This run uses the ASAP7 PDK with modified .lib files. The gates' delay, capacitance and power values were changed, so the results differ from those of the original ASAP7. The other PDK files (.lef, .gds, wire RC) are unchanged.

[src/rtl/wt_loader_if.sv]
// Weight-path bundle for wt_loader: FIFO read port toward the weight FIFO and
// the row-load strobe toward the systolic array.
interface wt_loader_if #(
    parameter int DATA_WIDTH = 24,
    parameter int ROWS       = 3
);
    localparam int ROW_W = (ROWS > 1) ? $clog2(ROWS) : 1;

    logic                  fifo_rd_en;
    logic [DATA_WIDTH-1:0] fifo_rd_data;
    logic                  fifo_rd_empty;
    logic                  wt_load_en;
    logic [ROW_W-1:0]      wt_row_sel;
    logic [DATA_WIDTH-1:0] wt_data;

    modport master (
        output fifo_rd_en,
        input  fifo_rd_data,
        input  fifo_rd_empty,
        output wt_load_en,
        output wt_row_sel,
        output wt_data
    );

    modport slave (
        input  fifo_rd_en,
        output fifo_rd_data,
        output fifo_rd_empty,
        input  wt_load_en,
        input  wt_row_sel,
        input  wt_data
    );
endinterface

[src/rtl/wt_loader.sv]
// Streams num_tiles*ROWS packed weight words from a FIFO into systolic array
// rows, one row per word, with stall on empty, abort, and a done pulse.
module wt_loader #(
    parameter int DATA_WIDTH = 24,
    parameter int WT_WIDTH   = 8,
    parameter int ROWS       = 3
) (
    input  logic        clk,
    input  logic        rst_n,
    input  logic        start,
    input  logic [7:0]  num_tiles,
    input  logic        abort,
    wt_loader_if.master bus,
    output logic        busy,
    output logic        done,
    output logic [7:0]  tile_cnt
);
    localparam int ROW_W = (ROWS > 1) ? $clog2(ROWS) : 1;
    localparam int CNT_W = 10;
    localparam logic [ROW_W-1:0] LAST_ROW = ROW_W'(ROWS - 1);

    typedef enum logic [1:0] {
        IDLE,
        RUN,
        DRAIN,
        FIN
    } state_e;

    state_e                state_q, state_d;
    logic [CNT_W-1:0]      total_q, total_d;
    logic [CNT_W-1:0]      issued_q, issued_d;
    logic [CNT_W-1:0]      loaded_q, loaded_d;
    logic [ROW_W-1:0]      row_q, row_d;
    logic [7:0]            tile_cnt_q, tile_cnt_d;
    logic                  vld_q, vld_d;
    logic                  wt_load_en_q, wt_load_en_d;
    logic [ROW_W-1:0]      wt_row_sel_q, wt_row_sel_d;
    logic [DATA_WIDTH-1:0] wt_data_q, wt_data_d;
    logic                  kill;
    logic                  pop;

    // Abort only matters while a load is active; it also gates this cycle's pop.
    always_comb begin
        kill = abort && ((state_q == RUN) || (state_q == DRAIN));
        pop  = (state_q == RUN) && !bus.fifo_rd_empty && (issued_q < total_q) && !kill;
    end

    always_comb begin
        state_d      = state_q;
        total_d      = total_q;
        issued_d     = issued_q;
        loaded_d     = loaded_q;
        row_d        = row_q;
        tile_cnt_d   = tile_cnt_q;
        vld_d        = pop;
        wt_load_en_d = 1'b0;
        wt_row_sel_d = wt_row_sel_q;
        wt_data_d    = wt_data_q;

        if (pop) begin
            issued_d = issued_q + 1'b1;
        end

        // FIFO data is valid the cycle after the pop; capture it unless aborted.
        if (vld_q && !kill) begin
            wt_load_en_d = 1'b1;
            wt_row_sel_d = row_q;
            wt_data_d    = '0;
            for (int unsigned i = 0; i < ROWS; i++) begin
                wt_data_d[i*WT_WIDTH +: WT_WIDTH] = bus.fifo_rd_data[i*WT_WIDTH +: WT_WIDTH];
            end
            loaded_d = loaded_q + 1'b1;
            if (row_q == LAST_ROW) begin
                row_d = '0;
                if (tile_cnt_q != '1) begin
                    tile_cnt_d = tile_cnt_q + 1'b1;
                end
            end else begin
                row_d = row_q + 1'b1;
            end
        end

        case (state_q)
            IDLE: begin
                if (start) begin
                    total_d    = CNT_W'(num_tiles) * CNT_W'(ROWS);
                    issued_d   = '0;
                    loaded_d   = '0;
                    row_d      = '0;
                    tile_cnt_d = '0;
                    state_d    = (num_tiles == 8'd0) ? FIN : RUN;
                end
            end
            RUN: begin
                if (kill) begin
                    state_d = IDLE;
                end else if (issued_q == total_q) begin
                    state_d = DRAIN;
                end
            end
            DRAIN: begin
                if (kill) begin
                    state_d = IDLE;
                end else if (loaded_q == total_q) begin
                    state_d = FIN;
                end
            end
            FIN: begin
                state_d = IDLE;
            end
            default: begin
                state_d = IDLE;
            end
        endcase
    end

    always_ff @(posedge clk or negedge rst_n) begin
        if (!rst_n) begin
            state_q      <= IDLE;
            total_q      <= '0;
            issued_q     <= '0;
            loaded_q     <= '0;
            row_q        <= '0;
            tile_cnt_q   <= '0;
            vld_q        <= 1'b0;
            wt_load_en_q <= 1'b0;
            wt_row_sel_q <= '0;
            wt_data_q    <= '0;
        end else begin
            state_q      <= state_d;
            total_q      <= total_d;
            issued_q     <= issued_d;
            loaded_q     <= loaded_d;
            row_q        <= row_d;
            tile_cnt_q   <= tile_cnt_d;
            vld_q        <= vld_d;
            wt_load_en_q <= wt_load_en_d;
            wt_row_sel_q <= wt_row_sel_d;
            wt_data_q    <= wt_data_d;
        end
    end

    assign bus.fifo_rd_en = pop;
    assign bus.wt_load_en = wt_load_en_q;
    assign bus.wt_row_sel = wt_row_sel_q;
    assign bus.wt_data    = wt_data_q;
    assign busy           = (state_q == RUN) || (state_q == DRAIN);
    assign done           = (state_q == FIN);
    assign tile_cnt       = tile_cnt_q;
endmodule

[src/flat_wrapper.sv]
// flat-port wrapper written by rule: the top's interface ports become plain ports
module wt_loader_flat 
#(
    parameter int DATA_WIDTH = 24,
    parameter int WT_WIDTH   = 8,
    parameter int ROWS       = 3
)
  (clk, rst_n, start, num_tiles, abort, busy, done, tile_cnt, bus_fifo_rd_en, bus_fifo_rd_data, bus_fifo_rd_empty, bus_wt_load_en, bus_wt_row_sel, bus_wt_data);
  wt_loader_if #(.DATA_WIDTH(DATA_WIDTH), .ROWS(ROWS)) bus_i ();
  input  logic clk;
  input  logic rst_n;
  input  logic start;
  input  logic [7:0] num_tiles;
  input  logic abort;
  output logic busy;
  output logic done;
  output logic [7:0] tile_cnt;
  output wire logic [$bits(bus_i.fifo_rd_en)-1:0] bus_fifo_rd_en;
  input wire logic [$bits(bus_i.fifo_rd_data)-1:0] bus_fifo_rd_data;
  input wire logic [$bits(bus_i.fifo_rd_empty)-1:0] bus_fifo_rd_empty;
  output wire logic [$bits(bus_i.wt_load_en)-1:0] bus_wt_load_en;
  output wire logic [$bits(bus_i.wt_row_sel)-1:0] bus_wt_row_sel;
  output wire logic [$bits(bus_i.wt_data)-1:0] bus_wt_data;
  assign bus_fifo_rd_en = bus_i.fifo_rd_en;
  assign bus_i.fifo_rd_data = bus_fifo_rd_data;
  assign bus_i.fifo_rd_empty = bus_fifo_rd_empty;
  assign bus_wt_load_en = bus_i.wt_load_en;
  assign bus_wt_row_sel = bus_i.wt_row_sel;
  assign bus_wt_data = bus_i.wt_data;
  wt_loader #(.DATA_WIDTH(DATA_WIDTH), .WT_WIDTH(WT_WIDTH), .ROWS(ROWS)) u_core (.clk(clk), .rst_n(rst_n), .start(start), .num_tiles(num_tiles), .abort(abort), .bus(bus_i), .busy(busy), .done(done), .tile_cnt(tile_cnt));
endmodule
[config.mk]
export PLATFORM = asap7
export DESIGN_NAME = wt_loader_flat
export DESIGN_NICKNAME = d
export VERILOG_FILES = /design/src/rtl/wt_loader_if.sv /design/src/rtl/wt_loader.sv /design/src/flat_wrapper.sv
export SDC_FILE = /design/constraint.sdc
export NUM_CORES = 1
export LEC_CHECK = 0
export BC_NLDM_LIB_FILES = /design/modified/asap7sc7p5t_AO_RVT_FF_nldm_211120.lib /design/modified/asap7sc7p5t_INVBUF_RVT_FF_nldm_220122.lib /design/modified/asap7sc7p5t_OA_RVT_FF_nldm_211120.lib /design/modified/asap7sc7p5t_SIMPLE_RVT_FF_nldm_211120.lib /design/modified/asap7sc7p5t_SEQ_RVT_FF_nldm_220123.lib
export BUFFER_PORTS_ARGS = -buffer_cell BUFx2_ASAP7_75t_R
export CAP_MARGIN = 40
export CORE_UTILIZATION = 35
export CORNER = BC
export CTS_CLUSTER_DIAMETER = 25
export CTS_CLUSTER_SIZE = 40
export DETAILED_ROUTE_END_ITERATION = 10
export GPL_ROUTABILITY_DRIVEN = 0
export HOLD_SLACK_MARGIN = 15.0
export PLACE_DENSITY_LB_ADDON = 0.2
export SLEW_MARGIN = 20
export SYNTH_ARGS = -nofsm -noshare
export SYNTH_HDL_FRONTEND = slang
export SYNTH_SLANG_ARGS = --single-unit
[constraint.sdc]
# times in ps, capacitances in fF
create_clock -name clk -period 820 [get_ports clk]
set_input_delay 41 -clock clk [delete_from_list [all_inputs] [get_ports clk]]
set_output_delay 41 -clock clk [all_outputs]
set_load 3 [all_outputs]
[asap7_excerpts/config.mk]
# Some lines of asap7/config.mk
# A value set with ?= is a default, which the design's own settings replace.
export DONT_USE_CELLS          = *x1p*_ASAP7* *xp*_ASAP7*
export DONT_USE_CELLS          += SDF* ICG*
export IO_PLACER_H             ?= M4
export IO_PLACER_V             ?= M5
export MIN_ROUTING_LAYER       ?= M2
export MIN_CLK_ROUTING_LAYER   ?= M4
export MAX_ROUTING_LAYER       ?= M7
[asap7_excerpts/tech.lef]
# Some lines of asap7/lef/asap7_tech_1x_201209.lef
LAYER M2
  TYPE ROUTING ;
  DIRECTION HORIZONTAL ;
  WIDTH 0.018 ;
  PITCH 0.045 0.036 ;
END M2
LAYER M3
  TYPE ROUTING ;
  DIRECTION VERTICAL ;
  PITCH 0.036 ;
  WIDTH 0.018 ;
END M3
LAYER M4
  TYPE ROUTING ;
  DIRECTION HORIZONTAL ;
  PITCH 0.048 ;
  WIDTH 0.024 ;
END M4
LAYER M5
  TYPE ROUTING ;
  DIRECTION VERTICAL ;
  PITCH 0.048 ;
  WIDTH 0.024 ;
END M5
LAYER M6
  TYPE ROUTING ;
  DIRECTION HORIZONTAL ;
  PITCH 0.064 ;
  WIDTH 0.032 ;
END M6
LAYER M7
  TYPE ROUTING ;
  DIRECTION VERTICAL ;
  PITCH 0.064 ;
  WIDTH 0.032 ;
  TYPE ROUTING ;
  DIRECTION VERTICAL ;
END M7
# Some lines of asap7/lef/asap7sc7p5t_28_R_1x_220121a.lef
SITE asap7sc7p5t
  CLASS CORE ;
  SIZE 0.054 BY 0.270 ;
END asap7sc7p5t
[asap7_excerpts/setRC.tcl]
# Some lines of asap7/setRC.tcl
# kohm/um and fF/um, for estimates until the routed wires are extracted.
set_layer_rc -layer M2 -resistance 4.62311E-02 -capacitance 1.84542E-01
set_layer_rc -layer M3 -resistance 3.63251E-02 -capacitance 1.53955E-01
set_layer_rc -layer M4 -resistance 2.03083E-02 -capacitance 1.89434E-01
set_layer_rc -layer M5 -resistance 1.93005E-02 -capacitance 1.71593E-01
set_layer_rc -layer M6 -resistance 1.18619E-02 -capacitance 1.76146E-01
set_layer_rc -layer M7 -resistance 1.25311E-02 -capacitance 1.47030E-01
set_wire_rc -signal -resistance 3.23151E-02 -capacitance 1.73323E-01
set_wire_rc -clock -resistance 5.13971E-02 -capacitance 1.44549E-01
[asap7_excerpts/modified/cells.lib]
/* modified .lib (not the original values) */
/* Excerpt of the modified library that the flow read. It holds, for a selection of cell families,
   the type with the most total area after synthesis (run 1). It also covers part of the worst setup
   path after synthesis (run 1). Some of that path's arcs have their delay table, with only the
   index points near the path's slews and loads. Of an arc's conditions, only those that set its
   delay on the path are kept. The other tables are samples, cut to their first index points. Units
   and nominal conditions, the same in each file, are given once. Everything else is left out. */
/* /design/modified/asap7sc7p5t_AO_RVT_FF_nldm_211120.lib (modified) */
library (asap7sc7p5t_AO_RVT_FF_nldm_211120) {
  delay_model : table_lookup;
  capacitive_load_unit (1,ff);
  leakage_power_unit : "1pW";
  time_unit : "1ps";
  voltage_unit : "1V";
  nom_voltage : 0.77;
  lu_table_template (delay_template_7x7_x1) {
    variable_1 : input_net_transition;
    variable_2 : total_output_net_capacitance;
  }
  power_lut_template (power_template_7x7_x1) {
    variable_1 : input_transition_time;
    variable_2 : total_output_net_capacitance;
  }
  cell (AO21x1_ASAP7_75t_R) {
    area : 0.08748;
    leakage_power () {
      value : 41.0076;
    }
    pin (Y) {
      direction : output;
      function : "(A1 * A2) + (B)";
      max_capacitance : 46.08;
      timing () {
        related_pin : "A1";
        timing_sense : positive_unate;
        timing_type : combinational;
        cell_rise (delay_template_7x7_x1) {
          index_1 ("5, 10");
          index_2 ("0.72, 1.44");
          values ( \
            "16.9816, 20.1143", \
            "18.1907, 21.3286" \
          );
        }
      }
      internal_power () {
        related_pin : "B";
        when : "(!A1 * !A2)";
        rise_power (power_template_7x7_x1) {
          index_1 ("5, 10");
          index_2 ("0.72, 1.44, 2.88");
          values ( \
            "0.114598, 0.119989, 0.124665", \
            "0.109095, 0.113532, 0.118371" \
          );
        }
      }
    }
    pin (A1) {
      direction : input;
      capacitance : 0.75021;
    }
    pin (A2) {
      direction : input;
      capacitance : 0.767349;
    }
    pin (B) {
      direction : input;
      capacitance : 0.7677;
    }
  }
}
/* /design/modified/asap7sc7p5t_INVBUF_RVT_FF_nldm_220122.lib (modified) */
library (asap7sc7p5t_INVBUF_RVT_FF_nldm_211120) {
  lu_table_template (delay_template_7x7_x1) {
    variable_1 : input_net_transition;
    variable_2 : total_output_net_capacitance;
  }
  cell (BUFx2_ASAP7_75t_R) {
    area : 0.0729;
    leakage_power () {
      value : 46.0987;
    }
    pin (Y) {
      direction : output;
      function : "A";
      max_capacitance : 92.16;
    }
    pin (A) {
      direction : input;
      capacitance : 0.536649;
    }
  }
  cell (BUFx6f_ASAP7_75t_R) {
    area : 0.1458;
    pin (Y) {
      direction : output;
      function : "A";
      max_capacitance : 184.32;
      timing () {
        related_pin : "A";
        timing_sense : positive_unate;
        timing_type : combinational;
        cell_rise (delay_template_7x7_x1) {
          index_1 ("20, 40");
          index_2 ("2.88, 5.76, 11.52");
          values ( \
            "24.0059, 26.6902, 31.2818", \
            "29.4589, 32.2183, 36.925" \
          );
        }
      }
    }
    pin (A) {
      direction : input;
      capacitance : 1.23984;
    }
  }
  cell (INVx1_ASAP7_75t_R) {
    area : 0.04374;
    leakage_power () {
      value : 19.5697;
    }
    pin (Y) {
      direction : output;
      function : "!A";
      max_capacitance : 46.08;
      timing () {
        related_pin : "A";
        timing_sense : negative_unate;
        timing_type : combinational;
        cell_rise (delay_template_7x7_x1) {
          index_1 ("5, 10, 20");
          index_2 ("0.72, 1.44, 2.88");
          values ( \
            "6.02323, 8.31348, 12.7982", \
            "7.73729, 10.2637, 14.7282", \
            "10.163, 13.5189, 18.8069" \
          );
        }
      }
    }
    pin (A) {
      direction : input;
      capacitance : 0.806785;
    }
  }
}
/* /design/modified/asap7sc7p5t_OA_RVT_FF_nldm_211120.lib (modified) */
library (asap7sc7p5t_OA_RVT_FF_nldm_211120) {
  lu_table_template (delay_template_7x7_x1) {
    variable_1 : input_net_transition;
    variable_2 : total_output_net_capacitance;
  }
  cell (OAI21x1_ASAP7_75t_R) {
    area : 0.11664;
    leakage_power () {
      value : 52.1975;
    }
    pin (Y) {
      direction : output;
      function : "(!A1 * !A2) + (!B)";
      max_capacitance : 46.08;
      timing () {
        related_pin : "A1";
        timing_sense : negative_unate;
        timing_type : combinational;
        cell_rise (delay_template_7x7_x1) {
          index_1 ("5, 10, 20");
          index_2 ("0.72, 1.44");
          values ( \
            "11.8174, 14.7871", \
            "14.1508, 17.0739", \
            "18.0449, 21.6605" \
          );
        }
      }
    }
    pin (A1) {
      direction : input;
      capacitance : 1.37552;
    }
    pin (A2) {
      direction : input;
      capacitance : 1.1976;
    }
    pin (B) {
      direction : input;
      capacitance : 1.53057;
    }
  }
}
/* /design/modified/asap7sc7p5t_SIMPLE_RVT_FF_nldm_211120.lib (modified) */
library (asap7sc7p5t_SIMPLE_RVT_FF_nldm_250407) {
  lu_table_template (delay_template_7x7) {
    variable_1 : input_net_transition;
    variable_2 : total_output_net_capacitance;
  }
  power_lut_template (power_template_7x7) {
    variable_1 : input_transition_time;
    variable_2 : total_output_net_capacitance;
  }
  cell (AND2x2_ASAP7_75t_R) {
    area : 0.08748;
    cell_leakage_power : 72.1977;
    leakage_power () {
      value : 72.1977;
    }
    pin (Y) {
      direction : output;
      function : "(A * B)";
      max_capacitance : 92.16;
      timing () {
        related_pin : "B";
        timing_sense : positive_unate;
        timing_type : combinational;
        cell_fall (delay_template_7x7) {
          index_1 ("40, 80");
          index_2 ("2.88, 5.76");
          values ( \
            "47.7454, 54.9908", \
            "60.5965, 68.2193" \
          );
        }
      }
      internal_power () {
        related_pin : "B";
        rise_power (power_template_7x7) {
          index_1 ("5, 10, 20");
          index_2 ("1.44, 2.88");
          values ( \
            "0.571699, 0.59079", \
            "0.563055, 0.579742", \
            "0.552175, 0.562497" \
          );
        }
      }
    }
    pin (A) {
      direction : input;
      capacitance : 0.644701;
    }
    pin (B) {
      direction : input;
      capacitance : 0.657793;
    }
  }
  cell (AND4x2_ASAP7_75t_R) {
    area : 0.11664;
    pin (Y) {
      direction : output;
      function : "(A * B * C * D)";
      max_capacitance : 92.16;
      timing () {
        related_pin : "C";
        timing_sense : positive_unate;
        timing_type : combinational;
        cell_rise (delay_template_7x7) {
          index_1 ("20, 40, 80");
          index_2 ("1.44, 2.88, 5.76, 11.52");
          values ( \
            "51.9106, 57.9254, 67.7157, 84.2407", \
            "56.6387, 62.7784, 72.6684, 89.2567", \
            "64.2535, 70.4821, 80.4538, 97.3454" \
          );
        }
      }
    }
    pin (A) {
      direction : input;
      capacitance : 0.748807;
    }
    pin (B) {
      direction : input;
      capacitance : 0.699552;
    }
    pin (C) {
      direction : input;
      capacitance : 0.696958;
    }
    pin (D) {
      direction : input;
      capacitance : 0.717172;
    }
  }
  cell (MAJx2_ASAP7_75t_R) {
    area : 0.13122;
    cell_leakage_power : 50.3055;
    leakage_power () {
      value : 50.3055;
    }
    pin (Y) {
      direction : output;
      function : "(A * B) + (A * C) + (B * C)";
      max_capacitance : 92.16;
      timing () {
        related_pin : "A";
        timing_sense : positive_unate;
        timing_type : combinational;
        cell_rise (delay_template_7x7) {
          index_1 ("5, 10, 20");
          index_2 ("1.44, 2.88, 5.76");
          values ( \
            "25.1187, 29.0049, 35.6531", \
            "27.3018, 31.182, 37.8139", \
            "31.6203, 35.489, 42.1054" \
          );
        }
      }
    }
    pin (A) {
      direction : input;
      capacitance : 0.653488;
    }
    pin (B) {
      direction : input;
      capacitance : 1.23819;
    }
    pin (C) {
      direction : input;
      capacitance : 1.06629;
    }
  }
  cell (NAND2x1_ASAP7_75t_R) {
    area : 0.08748;
    cell_leakage_power : 37.2416;
    leakage_power () {
      value : 37.2416;
    }
    pin (Y) {
      direction : output;
      function : "(!A) + (!B)";
      max_capacitance : 46.08;
    }
    pin (A) {
      direction : input;
      capacitance : 1.41346;
    }
    pin (B) {
      direction : input;
      capacitance : 1.41552;
    }
  }
  cell (NAND3x1_ASAP7_75t_R) {
    area : 0.16038;
    pin (Y) {
      direction : output;
      function : "(!A) + (!B) + (!C)";
      max_capacitance : 46.08;
      timing () {
        related_pin : "A";
        timing_sense : negative_unate;
        timing_type : combinational;
        cell_fall (delay_template_7x7) {
          index_1 ("20, 40");
          index_2 ("2.88, 5.76");
          values ( \
            "21.1138, 30.3451", \
            "26.2084, 38.0332" \
          );
        }
      }
    }
    pin (A) {
      direction : input;
      capacitance : 1.86109;
    }
    pin (B) {
      direction : input;
      capacitance : 1.81037;
    }
    pin (C) {
      direction : input;
      capacitance : 1.74677;
    }
  }
  cell (NOR2x1_ASAP7_75t_R) {
    area : 0.08748;
    cell_leakage_power : 22.019;
    leakage_power () {
      value : 22.019;
    }
    pin (Y) {
      direction : output;
      function : "(!A * !B)";
      max_capacitance : 46.08;
    }
    pin (A) {
      direction : input;
      capacitance : 1.3618;
    }
    pin (B) {
      direction : input;
      capacitance : 1.38024;
    }
  }
  cell (NOR3x1_ASAP7_75t_R) {
    area : 0.16038;
    pin (Y) {
      direction : output;
      function : "(!A * !B * !C)";
      max_capacitance : 46.08;
      timing () {
        related_pin : "C";
        timing_sense : negative_unate;
        timing_type : combinational;
        cell_fall (delay_template_7x7) {
          index_1 ("10, 20, 40, 80");
          index_2 ("2.88, 5.76");
          values ( \
            "33.3521, 47.3975", \
            "39.7462, 53.849", \
            "51.3413, 66.8302", \
            "67.5434, 87.6073" \
          );
        }
      }
    }
    pin (A) {
      direction : input;
      capacitance : 1.79404;
    }
    pin (B) {
      direction : input;
      capacitance : 1.74561;
    }
    pin (C) {
      direction : input;
      capacitance : 1.6965;
    }
  }
  cell (OR3x1_ASAP7_75t_R) {
    area : 0.08748;
    cell_leakage_power : 45.1402;
    leakage_power () {
      value : 45.1402;
    }
    pin (Y) {
      direction : output;
      function : "(A) + (B) + (C)";
      max_capacitance : 46.08;
      timing () {
        related_pin : "A";
        timing_sense : positive_unate;
        timing_type : combinational;
        cell_rise (delay_template_7x7) {
          index_1 ("5, 10");
          index_2 ("0.72, 1.44");
          values ( \
            "11.4834, 13.876", \
            "13.101, 15.4967" \
          );
        }
      }
    }
    pin (A) {
      direction : input;
      capacitance : 0.62101;
    }
    pin (B) {
      direction : input;
      capacitance : 0.582528;
    }
    pin (C) {
      direction : input;
      capacitance : 0.613955;
    }
  }
  cell (TIEHIx1_ASAP7_75t_R) {
    area : 0.04374;
    cell_leakage_power : 0.33729;
    leakage_power () {
      value : 0.33729;
    }
    pin (H) {
      direction : output;
      function : "1";
    }
  }
  cell (XNOR2x1_ASAP7_75t_R) {
    area : 0.17496;
    pin (Y) {
      direction : output;
      function : "(A * B) + (!A * !B)";
      max_capacitance : 46.08;
      timing () {
        related_pin : "B";
        timing_sense : positive_unate;
        timing_type : combinational;
        when : "A";
        cell_rise (delay_template_7x7) {
          index_1 ("10, 20, 40");
          index_2 ("0.72, 1.44");
          values ( \
            "20.2792, 22.1965", \
            "22.5694, 24.5071", \
            "25.9612, 27.9359" \
          );
        }
      }
    }
    pin (A) {
      direction : input;
      capacitance : 1.49629;
    }
    pin (B) {
      direction : input;
      capacitance : 1.51232;
    }
  }
  cell (XNOR2x2_ASAP7_75t_R) {
    area : 0.16038;
    cell_leakage_power : 66.377;
    leakage_power () {
      value : 66.377;
    }
    pin (Y) {
      direction : output;
      function : "(A * B) + (!A * !B)";
      max_capacitance : 92.16;
    }
    pin (A) {
      direction : input;
      capacitance : 0.963194;
    }
    pin (B) {
      direction : input;
      capacitance : 0.902763;
    }
  }
}
/* /design/modified/asap7sc7p5t_SEQ_RVT_FF_nldm_220123.lib (modified) */
library (asap7sc7p5t_SEQ_RVT_FF_nldm_220123) {
  lu_table_template (delay_template_7x7) {
    variable_1 : input_net_transition;
    variable_2 : total_output_net_capacitance;
  }
  power_lut_template (passive_power_template_7x1) {
    variable_1 : input_transition_time;
  }
  cell (DFFASRHQNx1_ASAP7_75t_R) {
    area : 0.37908;
    leakage_power () {
      value : 91.5221;
    }
    pin (QN) {
      direction : output;
      function : "IQN";
      max_capacitance : 46.08;
      timing () {
        related_pin : "CLK";
        timing_sense : non_unate;
        timing_type : rising_edge;
        cell_rise (delay_template_7x7) {
          index_1 ("5, 10, 20");
          index_2 ("0.72, 1.44, 2.88");
          values ( \
            "56.1547, 61.5232, 70.3842", \
            "58.4577, 63.8415, 72.7068", \
            "62.5735, 67.958, 76.8225" \
          );
        }
      }
    }
    pin (CLK) {
      direction : input;
      capacitance : 0.633972;
      internal_power () {
        when : "(!D * !RESETN * !SETN * !QN)";
        rise_power (passive_power_template_7x1) {
          index_1 ("5, 10");
          values ( \
            "0.32781, 0.323067" \
          );
        }
      }
    }
    pin (D) {
      direction : input;
      capacitance : 0.785521;
    }
    pin (RESETN) {
      direction : input;
      capacitance : 1.01167;
    }
    pin (SETN) {
      direction : input;
      capacitance : 1.46722;
    }
    ff (IQN,IQNN) {
      clear : "!SETN";
      clocked_on : "CLK";
      next_state : "!D";
      preset : "!RESETN";
    }
  }
}
(results with the modified .lib)
-- Cells and area after synthesis (run 1), for the excerpt's cell types
- instances and area (cell type ; number ; total area (um^2)):
    DFFASRHQNx1 ; 70 ; 26.536
    AO21x1 ; 41 ; 3.587
    AND2x2 ; 34 ; 2.974
    INVx1 ; 58 ; 2.537
    XNOR2x2 ; 13 ; 2.085
    NAND2x1 ; 22 ; 1.925
    OR3x1 ; 18 ; 1.575
    OAI21x1 ; 11 ; 1.283
    NOR2x1 ; 13 ; 1.137
    BUFx2 ; 14 ; 1.021
    BUFx6f ; 4 ; 0.583
    XNOR2x1 ; 2 ; 0.350
    NAND3x1 ; 1 ; 0.160
    NOR3x1 ; 1 ; 0.160
    MAJx2 ; 1 ; 0.131
    AND4x2 ; 1 ; 0.117
    TIEHIx1 ; 1 ; 0.044
    other types (21) ; 100 ; 11.168
    total ; 405 ; 57.372

-- Slew, load and delay along the worst setup path after synthesis (run 1)
No wires, ideal clock.
- path kind: flip-flop to output port
- clock arrival at the launching flip-flop: 0.0 ps
- arcs (cell type ; arc ; edges ; slew at the input (ps) ; fanout ; load capacitance (fF) ; arc delay (ps)):
    DFFASRHQNx1 ; CLK -> QN ; rise -> rise ; 0.0 ; 1 ; 1.24 ; 57.7
    BUFx6f ; A -> Y ; rise -> rise ; 25.9 ; 5 ; 5.74 ; 28.3
    XNOR2x1 ; B -> Y ; rise -> rise ; 15.1 ; 1 ; 0.70 ; 21.4
    AND4x2 ; C -> Y ; rise -> rise ; 25.4 ; 4 ; 4.54 ; 64.9
    NAND3x1 ; A -> Y ; rise -> fall ; 39.8 ; 2 ; 3.38 ; 28.2
    NOR2x2 ; B -> Y ; fall -> rise ; 40.8 ; 1 ; 1.63 ; 24.7
    NOR3x1 ; C -> Y ; rise -> fall ; 32.0 ; 4 ; 2.90 ; 46.8
    AND2x2 ; B -> Y ; fall -> fall ; 55.1 ; 2 ; 3.78 ; 54.9
- arrival: 327.0 ps
- required time: 779.0 ps
- path slack: 452.0 ps

(results with the modified .lib)
==> results of run 1 <==
[kinds of logic (layout without fill, tap and decap cells)]
kind of cell / Yosys count / count (layout)
other cells: 1 / 70
xor+xnor: 27 / 27
compound gates: 83 / 83
flops: 70 / 70
simple gates: 139 / 139
fa+ha+maj: 1 / 1
buf+inv: 84 / 188
[registers in the layout, indices dropped and copies added (netlist names)]
signal	count
u_core.issued_q	10
u_core.bus.wt_load_en	1
u_core.row_q	2
u_core.tile_cnt	8
u_core.bus.wt_row_sel	2
u_core.total_q	10
u_core.vld_q	1
u_core.loaded_q	10
u_core.state_q	2
u_core.bus.wt_data	24
[worst register-to-register path, stage by stage (launching register included)]
cell	delay [ps]
DFFASRHQNx1	105
XOR2x2	52
AO21x1	22
BUFx3	51
INVx1	63
BUFx6f	43
BUFx6f	35
AND3x1	40
AO21x1	19
AND2x2	29
[metrics by stage]
step	power (uW)	area, um^2	setup WS, ps	instances	hold slack [ps]
3_3_place_gp	425	66.5	348	619	50.7
6_report	537	71.9	310	672	18.7
3_5_place_dp	428	67.4	348	623	50.4
4_1_cts	541	71.9	305	672	15.3
2_1_floorplan	380	60.4	452	474	15.3
5_1_grt	557	71.9	290	672	15.3
[final cells by class]
| type | instances | area share, % |
|---|---|---|
| clock buffer | 13 | 2.66 |
| tie | 70 | 4.26 |
| inverter | 58 | 3.53 |
| multi-input combinational | 250 | 36.1 |
| clock inverter | 3 | 0.243 |
| sequential | 70 | 36.9 |
| tap | 94 | 3.81 |
| timing repair buffer | 114 | 12.5 |
[timing repair]
action                                 in CTS  in global routing
endpoints found under the hold margin      51                  0
hold buffers                               33                  0
setup endpoints to repair                   0                  0
setup buffers                               0                  0
[cell usage after synthesis (2+ instances only)]
master       instances
BUFx6f               4
OAI21x1             11
OAI22x1              3
XNOR2x1              2
NAND2x1             22
AO21x1              41
OR4x1                5
AO22x1               4
AO221x1              2
AND4x1               2
OR5x1                4
BUFx2               14
AND3x1              22
XNOR2x2             13
NOR2x1              13
XOR2x2              12
DFFASRHQNx1         70
OR3x1               18
BUFx3                7
AOI21x1              3
INVx1               58
AND2x2              34
OA211x2              7
OR2x2               12
OA21x2               9
[worst min path at each step]
stage | start | end | slack (ps) | cells after the start
6_report | num_tiles[0] | u_core.total_q[0] | 19 | 3
3_3_place_gp | rst_n | u_core.bus.wt_data[20] | 51 | 1
3_5_place_dp | rst_n | u_core.bus.wt_data[18] | 50 | 1
5_1_grt | start | u_core.state_q[1] | 15 | 4
4_1_cts | start | u_core.state_q[1] | 15 | 4
2_1_floorplan | rst_n | u_core.bus.wt_data[0] | 15 | 0
[power groups by stage]
| stage | logic, uW | registers (uW) | clock network [uW] |
|---|---|---|---|
| 5_1_grt | 248 | 194 | 115 |
| 2_1_floorplan | 197 | 183 | 0 |
| 6_report | 236 | 191 | 110 |
| 3_5_place_dp | 233 | 195 | 0 |
| 4_1_cts | 238 | 192 | 112 |
| 3_3_place_gp | 230 | 195 | 0 |
[routing by layer]
metal	wire length, um	up-vias	share of wire [%]
M7	0	-	0
M6	0	0	0
M2	463	2238	41
M1	-	1578	-
M4	116	31	10
M3	515	173	46
M5	27	0	2.4
==> results.sh, run 1 <==
export IMPL_final_cell_mix="BUFx2, DFFASRHQNx1, TIEHIx1"
export IMPL_crit_type="reg -> out"
export IMPL_synth_fa_ha_area_share_pct=0.229
export IMPL_p_per_area_nw_per_um2=7470
export IMPL_rr_endpoint="u_core.row_q[0]"
export IMPL_vias=4020
export IMPL_synth_xor_area_share_pct=7.60
export IMPL_min_path_type="in -> reg"
export IMPL_drt_iter0_markers=130
export IMPL_critPathMaxStageDelay_ps=96
export IMPL_p_leak_uw=0.0195
export IMPL_ys_top_cells_by_area="DFFASRHQNx1, AO21x1, AND2x2"
export IMPL_relSlewSlack_pct=56.6
export IMPL_multi_input_area_um2=25.9
export IMPL_drtPass1Iterations=4
export IMPL_cts_root_buf="BUFx4"
export IMPL_synth_top_area_share_pct=46.3
export IMPL_drcViolationCount=0
export IMPL_p_int_uw=324
export IMPL_synthArstFlopShare_pct=100
export IMPL_chipHeight_um=14.8
export IMPL_rsz0062_at_grt="false"
export IMPL_initial_core_util_pct=35.5
export IMPL_synthesis_instances=405
export IMPL_tns_ps=0
export IMPL_power_frac_comb_pct=44.0
export IMPL_io_pins=75
export IMPL_die_w_um=14.8
export IMPL_yosysUniqueCellTypes=38
export IMPL_crit_buf_inv=1
export IMPL_ant_nets=0
export IMPL_avgViaCountPerCell=5.98
export IMPL_insertion_delay_ps=77
export IMPL_syn_area_per_cell_um2=0.142
export IMPL_crit_chain="XNOR2x1 > AND4x2 > NAND3x1 > NOR2x2 > NOR3x1 > AND2x2 > BUFx2"
export IMPL_h_tree_depth=3
export IMPL_num_antenna_cells=0
export IMPL_coreArea_um2=162
export IMPL_finalCritPeriodShare_pct=62.3
export IMPL_fillerInstances=845
export IMPL_outcome="complete, no violations"
export IMPL_setup_violations=0
export IMPL_synth_comb_area_leader="simple AND/OR/NAND/NOR gates"
export IMPL_clockBufferDepth=2
export IMPL_crit_fanout=5
export IMPL_numClockSinks=70
export IMPL_final_seq_area_um2=26.5
export IMPL_hold_viol=0
export IMPL_grt_busiest_layer="M2"
export IMPL_grt_use_m4_pct=2.33
export IMPL_grt_pass1_wl_mm=1.77
export IMPL_cp_num_cells=7
export IMPL_hpwl_um=818
export IMPL_syn_to_final_growth_pct=25.3
export IMPL_startpoint_type="flop"
export IMPL_crit_end="bus_fifo_rd_en"
export IMPL_tritoncts="done"
export IMPL_yosysWarnings=1
export IMPL_numPortBuffers=74
export IMPL_clk_pin_slew_ps=29
export IMPL_synth_compound_area_share_pct=15.3
export IMPL_required_ps=779
export IMPL_routed_wl_mm=1.12
export IMPL_yosys_area_share_simple_pct=22.1
export IMPL_syn_cell_area_um2=57.4
export IMPL_ys_flop_type="DFFASRHQNx1"
export IMPL_grt_pass1_vias=3736
export IMPL_grtUsageTotal_pct=6.36
export IMPL_dieArea_um2=219
export IMPL_cts_resized=0
export IMPL_skew_ps=5.10
export IMPL_clock_power_share_pct=20.4
export IMPL_gr_total_overflow=0
export IMPL_p_seq_share_pct=35.6
export IMPL_ir_drop_uv=1460
export IMPL_yosysSeqAreaShare_pct=46.3
export IMPL_drive_gt1_share_pct=39.1
export IMPL_cap_viol_max_count=0
export IMPL_switching_share_pct=39.6
export IMPL_max_freq_mhz=1960
export IMPL_grt_use_m2_pct=14.9
export IMPL_cp_top_family="simple AND/OR/NAND/NOR gates"
export IMPL_maxSlewViolCount=0
export IMPL_final_min_clock_period_ps=510
export IMPL_cts_buffers=9
export IMPL_critical_path_arrival_ps=469
export IMPL_mostFrequentLayoutCell="BUFx2"
export IMPL_p_sw_uw=213
export IMPL_end_kind="primary output"
export IMPL_wl_per_cell_um=1.67
export IMPL_cp_startpoint="u_core.total_q[6]"
export IMPL_reg2reg_depth=9
export IMPL_r2r_slack_ps=343
export IMPL_synth_seq_cells=70
export IMPL_nets=610
export IMPL_cpMaxStageDelayCell="DFFASRHQNx1"
export IMPL_yosysTopAreaCell="DFFASRHQNx1"
export IMPL_r2r_start="u_core.state_q[1]"
export IMPL_tightest_slew_ps=139
export IMPL_rows=47
export IMPL_fin_util_pct=44.5
export IMPL_grt_max_degree=34
export IMPL_m3_usage_pct=12.1
(Power assumes the default switching activity.)
==> run 2: changes to the inputs <==
- ABC_AREA: not set -> 1
- clock period: 820 -> 520 ps (I/O delays scaled with it)
(results with the modified .lib)
==> run 2 against run 1 <==
Effect of this change: sequential share of layout area fell by 4.7 points; flip-flop and latch count did not move; register-to-register slack got worse by 230 ps; design area rose by 15%; worst setup slack got worse by 260 ps; combinational power rose by 130%; utilization rose by 2.5 points; synthesized cell count rose by 18%; clock power rose by 62%; total power rose by 91%; synthesized area rose by 8.7%; die area rose by 7.5%; critical path type unchanged; largest cell class is now multi-input combinational cells.
==> results.sh, run 2 <==
export IMPL_wl_m4_um=77
export IMPL_startpoint_type="flop"
export IMPL_rsz0062_at_grt="false"
export IMPL_finalCritPeriodShare_pct=90.5
export IMPL_synth_most_common_cell="INVx1"
export IMPL_cp_common_cell="OR3x1"
export IMPL_drtPass1Iterations=4
export IMPL_synth_xor_area_share_pct=6.94
export IMPL_p_total_uw=1030
export IMPL_cap_viol_max_count=0
export IMPL_dieArea_um2=236
export IMPL_fin_util_pct=46.9
export IMPL_cts_root_buf="BUFx4"
export IMPL_yosys_area_share_simple_pct=21.8
export IMPL_p_seq_share_pct=29.0
export IMPL_wl_per_cell_um=1.61
export IMPL_avgViaCountPerCell=5.80
export IMPL_crit_type="reg -> out"
export IMPL_drcViolationCount=0
export IMPL_insertion_delay_ps=79
export IMPL_mostFrequentLayoutCell="BUFx2"
export IMPL_grt_max_degree=27
export IMPL_initial_core_util_pct=35.5
export IMPL_yosysSeqAreaShare_pct=42.5
export IMPL_tns_ps=0
export IMPL_skew_ps=4.66
export IMPL_cts_resized=0
export IMPL_ant_nets=0
export IMPL_grtUsageTotal_pct=7.04
export IMPL_power_frac_comb_pct=53.7
export IMPL_io_pins=75
export IMPL_syn_cell_area_um2=62.4
export IMPL_tritoncts="done"
export IMPL_synth_compound_area_share_pct=18.2
export IMPL_drive_gt1_share_pct=40.9
export IMPL_hold_viol=0
export IMPL_ir_drop_uv=2640
export IMPL_tightest_slew_ps=139
export IMPL_p_int_uw=587
export IMPL_outcome="complete, no violations"
export IMPL_yosysTopAreaCell="DFFASRHQNx1"
export IMPL_p_per_area_nw_per_um2=12400
export IMPL_yosysUniqueCellTypes=28
export IMPL_routed_wl_m3_um=664
export IMPL_num_antenna_cells=0
export IMPL_cpMaxStageDelayCell="DFFASRHQNx1"
export IMPL_fin_ws_ps=49.6
export IMPL_max_freq_mhz=2130
export IMPL_critPathMaxStageDelay_ps=100
export IMPL_grt_pass1_vias=4624
export IMPL_syn_area_per_cell_um2=0.131
export IMPL_grt_busiest_layer="M2"
export IMPL_reg2reg_depth=7
export IMPL_yosysWarnings=1
export IMPL_r2r_start="u_core.state_q[0]"
export IMPL_synth_comb_area_leader="simple AND/OR/NAND/NOR gates"
export IMPL_min_path_type="in -> reg"
export IMPL_required_ps=494
export IMPL_p_leak_uw=0.0232
export IMPL_grt_use_m4_pct=1.77
export IMPL_switching_share_pct=42.7
export IMPL_coreArea_um2=176
export IMPL_ys_flop_type="DFFASRHQNx1"
export IMPL_grt_pass1_wl_mm=2.13
export IMPL_synth_top_cells_by_count="INVx1, DFFASRHQNx1, AO21x1, NAND2x1, AND2x2"
export IMPL_routed_wl_mm=1.32
export IMPL_gr_total_overflow=0
export IMPL_ys_top_cells_by_area="DFFASRHQNx1, AO21x1, INVx1"
export IMPL_chipHeight_um=15.4
export IMPL_vias=4747
export IMPL_crit_chain="XNOR2x2 > NOR2x2 > OR3x1 > OR2x2 > OR3x1 > INVx8 > BUFx2"
export IMPL_hpwl_um=982
export IMPL_syn_to_final_growth_pct=32.2
export IMPL_fin_hold_ws_ps=19.1
export IMPL_end_kind="primary output"
export IMPL_synth_top_area_share_pct=42.5
export IMPL_die_w_um=15.4
export IMPL_cp_startpoint="u_core.state_q[0]"
export IMPL_grt_use_m2_pct=16.0
export IMPL_numPortBuffers=74
export IMPL_clock_power_share_pct=17.4
export IMPL_nets=754
export IMPL_largest_register_ffs=24
export IMPL_clk_pin_slew_ps=33
export IMPL_crit_fanout=8
export IMPL_critical_path_arrival_ps=444
export IMPL_hold_depth=5
export IMPL_drt_m2_wl_um=527
export IMPL_rows=49
export IMPL_setup_violations=0
export IMPL_clockBufferDepth=2
export IMPL_synth_seq_cells=70
export IMPL_m3_usage_pct=14.5
export IMPL_post_place_ws_ps=120
export IMPL_numClockSinks=70
export IMPL_h_tree_depth=3
export IMPL_synth_fa_ha_area_share_pct=0.421
export IMPL_drt_iter0_markers=108
export IMPL_relSlewSlack_pct=56.6
export IMPL_final_min_clock_period_ps=470
export IMPL_p_sw_uw=438
export IMPL_maxSlewViolCount=0
export IMPL_final_cell_mix="BUFx2, INVx1, DFFASRHQNx1, TIEHIx1, AO21x1"
export IMPL_hold_start="bus_fifo_rd_data[0]"
export IMPL_synthesis_instances=478
export IMPL_cts_buffers=9
export IMPL_synthArstFlopShare_pct=100
[run 2: final timing paths]
path,end,slack [ps]
max,bus_fifo_rd_en,50
min,u_core.bus.wt_data[0],19
max reg2reg,u_core.row_q[0],113
min reg2reg,u_core.tile_cnt[4],67
max in group asynchronous,u_core.bus.wt_data[17],339
min in group asynchronous,u_core.bus.wt_data[0],24
[run 2: final cells by class]
cell class                 instances  area [um^2]
tap                               98         2.86
clock buffer                      11         1.79
tie                               70         3.06
clock inverter                     4        0.321
sequential                        70         26.5
fill                             947         93.3
inverter                          98         4.42
multi-input combinational        287         29.6
timing repair buffer             181         13.9
[run 2: metrics by stage]
stage	cell area (um^2)	cells
finish	82.4	819
global route	82.4	819
CTS	82.1	814
detailed placement	73.1	705
global placement	72.2	701
floorplan	65.4	547
[run 2: kinds of logic (layout without fill, tap and decap cells)]
logic type               count (synthesis)  after routing
AND/OR/NAND/NOR                        148            148
XOR/XNOR                                27             27
adder cells (fa/ha/maj)                  2              2
other                                    1             70
AO/OA/AOI/OAI                          110            110
buffers and inverters                  120            294
flip-flops                              70             70
[run 2: critical path, delay by kind of cell, from the launching register on]
| kind | cells | cell delay, ps |
|---|---|---|
| xor gates and xnor gates | 1 | 53 |
| buffers and inverters | 2 | 52 |
| DFF | 1 | 100 |
| and+or+nand+nor | 4 | 157 |
[run 2: timing repair]
item	in CTS	in global routing
hold buffers	94	5
endpoints found under the hold margin	73	5
setup buffers	0	0
[run 2: metal layers]
layer / part of all wire [%] / vias to the layer above
M4: 5.8 / 67
M7: 0 / -
M2: 40 / 2572
M1: - / 1912
M3: 50 / 196
M5: 3.9 / 0
M6: 0 / 0
[run 2: power groups by stage]
stage                     Combinational, uW  Sequential, uW  Clock [uW]
after CTS                               550             298         181
after floorplan                         426             287           0
after global routing                    575             301         188
final                                   550             297         178
after detailed placement                498             303           0
after global placement                  490             302           0
==> run 3: changes to the inputs <==
- CORE_ASPECT_RATIO: not set -> 1.4
- CTS_BUF_LIST: not set -> BUFx4_ASAP7_75t_R BUFx8_ASAP7_75t_R
(results with the modified .lib)
==> run 3 against run 2 <==
Effect of this change: flip-flop and latch count did not move; total power fell by 3.8%; sequential power barely moved; via count fell by 0.61%; clock skew rose by 0.74 ps; register-to-register slack got worse by 4 ps; sequential share of layout area rose by 0.18 points; global-route usage barely moved; critical path depth did not move; first-iteration DRC count fell by 47%; hold slack got worse by 0.88 ps; die area rose by 0.31%; critical path type unchanged; critical endpoint unchanged; largest cell class unchanged; highest routed layer unchanged.
==> results.sh, run 3 (synthesis results as in run 2) <==
export IMPL_switching_share_pct=44.9
export IMPL_final_area_um2=82.0
export IMPL_grt_max_degree=26
export IMPL_p_sw_uw=443
export IMPL_cpMaxStageDelayCell="DFFASRHQNx1"
export IMPL_ir_drop_uv=4690
export IMPL_cts_setup_buffers=0
export IMPL_syn_to_final_growth_pct=31.4
export IMPL_cp_common_cell="OR3x1"
export IMPL_placed_cell_area_um2=73.4
export IMPL_chipHeight_um=17.8
export IMPL_critPathMaxStageDelay_ps=102
export IMPL_routed_wl_mm=1.33
export IMPL_max_freq_mhz=2110
export IMPL_end_kind="primary output"
export IMPL_startpoint_type="flop"
export IMPL_h_tree_depth=3
export IMPL_grtUsageTotal_pct=7.05
export IMPL_grt_pass1_vias=4615
export IMPL_insertion_delay_ps=79
export IMPL_nets=749
export IMPL_drive_gt1_share_pct=40.6
export IMPL_tritoncts="done"
export IMPL_drcViolationCount=0
export IMPL_final_cell_mix="BUFx2, INVx1, DFFASRHQNx1, TIEHIx1, AO21x1"
export IMPL_clock_power_share_pct=14.4
export IMPL_tns_ps=0
export IMPL_maxSlewViolCount=0
export IMPL_tightest_slew_ps=133
export IMPL_critical_path_arrival_ps=447
export IMPL_clk_pin_slew_ps=33
export IMPL_avgViaCountPerCell=5.66
export IMPL_hold_viol=0
export IMPL_cap_viol_max_count=0
export IMPL_drtPass1Iterations=3
export IMPL_min_path_type="in -> reg"
export IMPL_die_w_um=13.3
export IMPL_crit_type="reg -> out"
export IMPL_crit_chain="XNOR2x2 > NOR2x2 > OR3x1 > OR2x2 > OR3x1 > INVx8 > BUFx2"
export IMPL_ant_nets=0
export IMPL_finalCritPeriodShare_pct=91.0
export IMPL_skew_ps=5.39
export IMPL_numClockSinks=70
export IMPL_dieArea_um2=236
export IMPL_r2r_slack_ps=109
export IMPL_hpwl_um=992
export IMPL_final_min_clock_period_ps=473
export IMPL_drt_iter0_markers=57
export IMPL_crit_fanout=8
export IMPL_wl_per_cell_um=1.59
export IMPL_rows=58
export IMPL_grt_pass1_wl_mm=2.18
export IMPL_cts_resized=0
export IMPL_p_seq_share_pct=30.0
export IMPL_outcome="complete, no violations"
export IMPL_rsz0062_at_grt="false"
export IMPL_power_frac_comb_pct=55.6
export IMPL_clockBufferDepth=2
export IMPL_p_per_area_nw_per_um2=12000
export IMPL_p_int_uw=544
export IMPL_cts_buffers=9
export IMPL_setup_violations=0
export IMPL_crit_buf_inv=2
export IMPL_numPortBuffers=74
export IMPL_mostFrequentLayoutCell="BUFx2"
export IMPL_cts_root_buf="BUFx4"
export IMPL_io_pins=75
export IMPL_relSlewSlack_pct=58.5
export IMPL_cp_top_family="simple AND/OR/NAND/NOR gates"
export IMPL_largest_register_ffs=24
export IMPL_gr_total_overflow=0
export IMPL_fillerInstances=914
export IMPL_required_ps=494
export IMPL_num_antenna_cells=0
export IMPL_vias=4718
export IMPL_p_leak_uw=0.0227
export IMPL_coreArea_um2=176
export IMPL_initial_core_util_pct=35.5
## run 3: changes by cell type in the layout (fill, tap and decap cells not counted)
cell / change
BUFx10: +1
BUFx2: -4
BUFx24: -2
BUFx6f: -2
INVx2: -1
INVx3: +2
INVx4: +1
INVx5: +1
## run 3: metrics by stage
stage	hold WS, ps	setup WS [ps]	cells	utilization [%]	power (uW)
floorplan	0.307	175	547	-	712
global placement	49.8	131	719	41.3	792
detailed placement	25.9	123	721	41.7	797
CTS	15.3	46.7	831	46.5	989
global route	16.6	36.2	833	46.6	1030
finish	18.2	46.8	833	46.6	987
## run 3: worst min-delay path: cells and delay by family
| family | cells | cell delay [ps] |
|---|---|---|
| buffers and inverters | 2 | 41 |
| AO/OA/AOI/OAI | 2 | 33 |
| AND/OR/NAND/NOR | 1 | 22 |
## run 3: worst paths after layout
| check | to | cells after the start | from |
|---|---|---|---|
| worst min register to register | u_core.tile_cnt[4] | 1 | u_core.tile_cnt[4] |
| worst max register to register | u_core.loaded_q[0] | 8 | u_core.state_q[0] |
| worst max-delay path | bus_fifo_rd_en | 7 | u_core.state_q[0] |
| max in group asynchronous | u_core.bus.wt_row_sel[1] | 9 | rst_n |
| min in group asynchronous | u_core.bus.wt_data[19] | 6 | rst_n |
| worst min-delay path | u_core.total_q[8] | 5 | num_tiles[7] |
## run 3: what timing repair did
item	CTS	global route
hold buffers	94	1
setup endpoints to repair	0	0
endpoints found under the hold margin	88	2
## run 3: power groups by stage
stage	Combinational [uW]	Clock, uW	Sequential [uW]
floorplan	426	0	287
global placement	490	0	302
detailed placement	495	0	302
CTS	547	145	297
global route	574	151	301
finish	548	142	296
## run 3: metal layers
metal	global-route usage (%)	routed length, um	share of wire, %
M7	0	0	0
M2	13.9	463	35
M6	0	0	0
M5	1.91	28	2.1
M4	1.57	79	6.0
M3	16.6	755	57
## run 3: area by class of cell
type / instances / area, um^2 / area share, %
Multi-Input combinational cell: 287 / 29.6 / 36.0
Sequential cell: 70 / 26.5 / 32.4
Timing Repair Buffer: 176 / 13.5 / 16.5
Inverter: 98 / 4.42 / 5.39
Tap cell: 116 / 3.38 / 4.13
Tie cell: 70 / 3.06 / 3.73
Clock buffer: 9 / 0.919 / 1.12
Clock inverter: 7 / 0.598 / 0.729
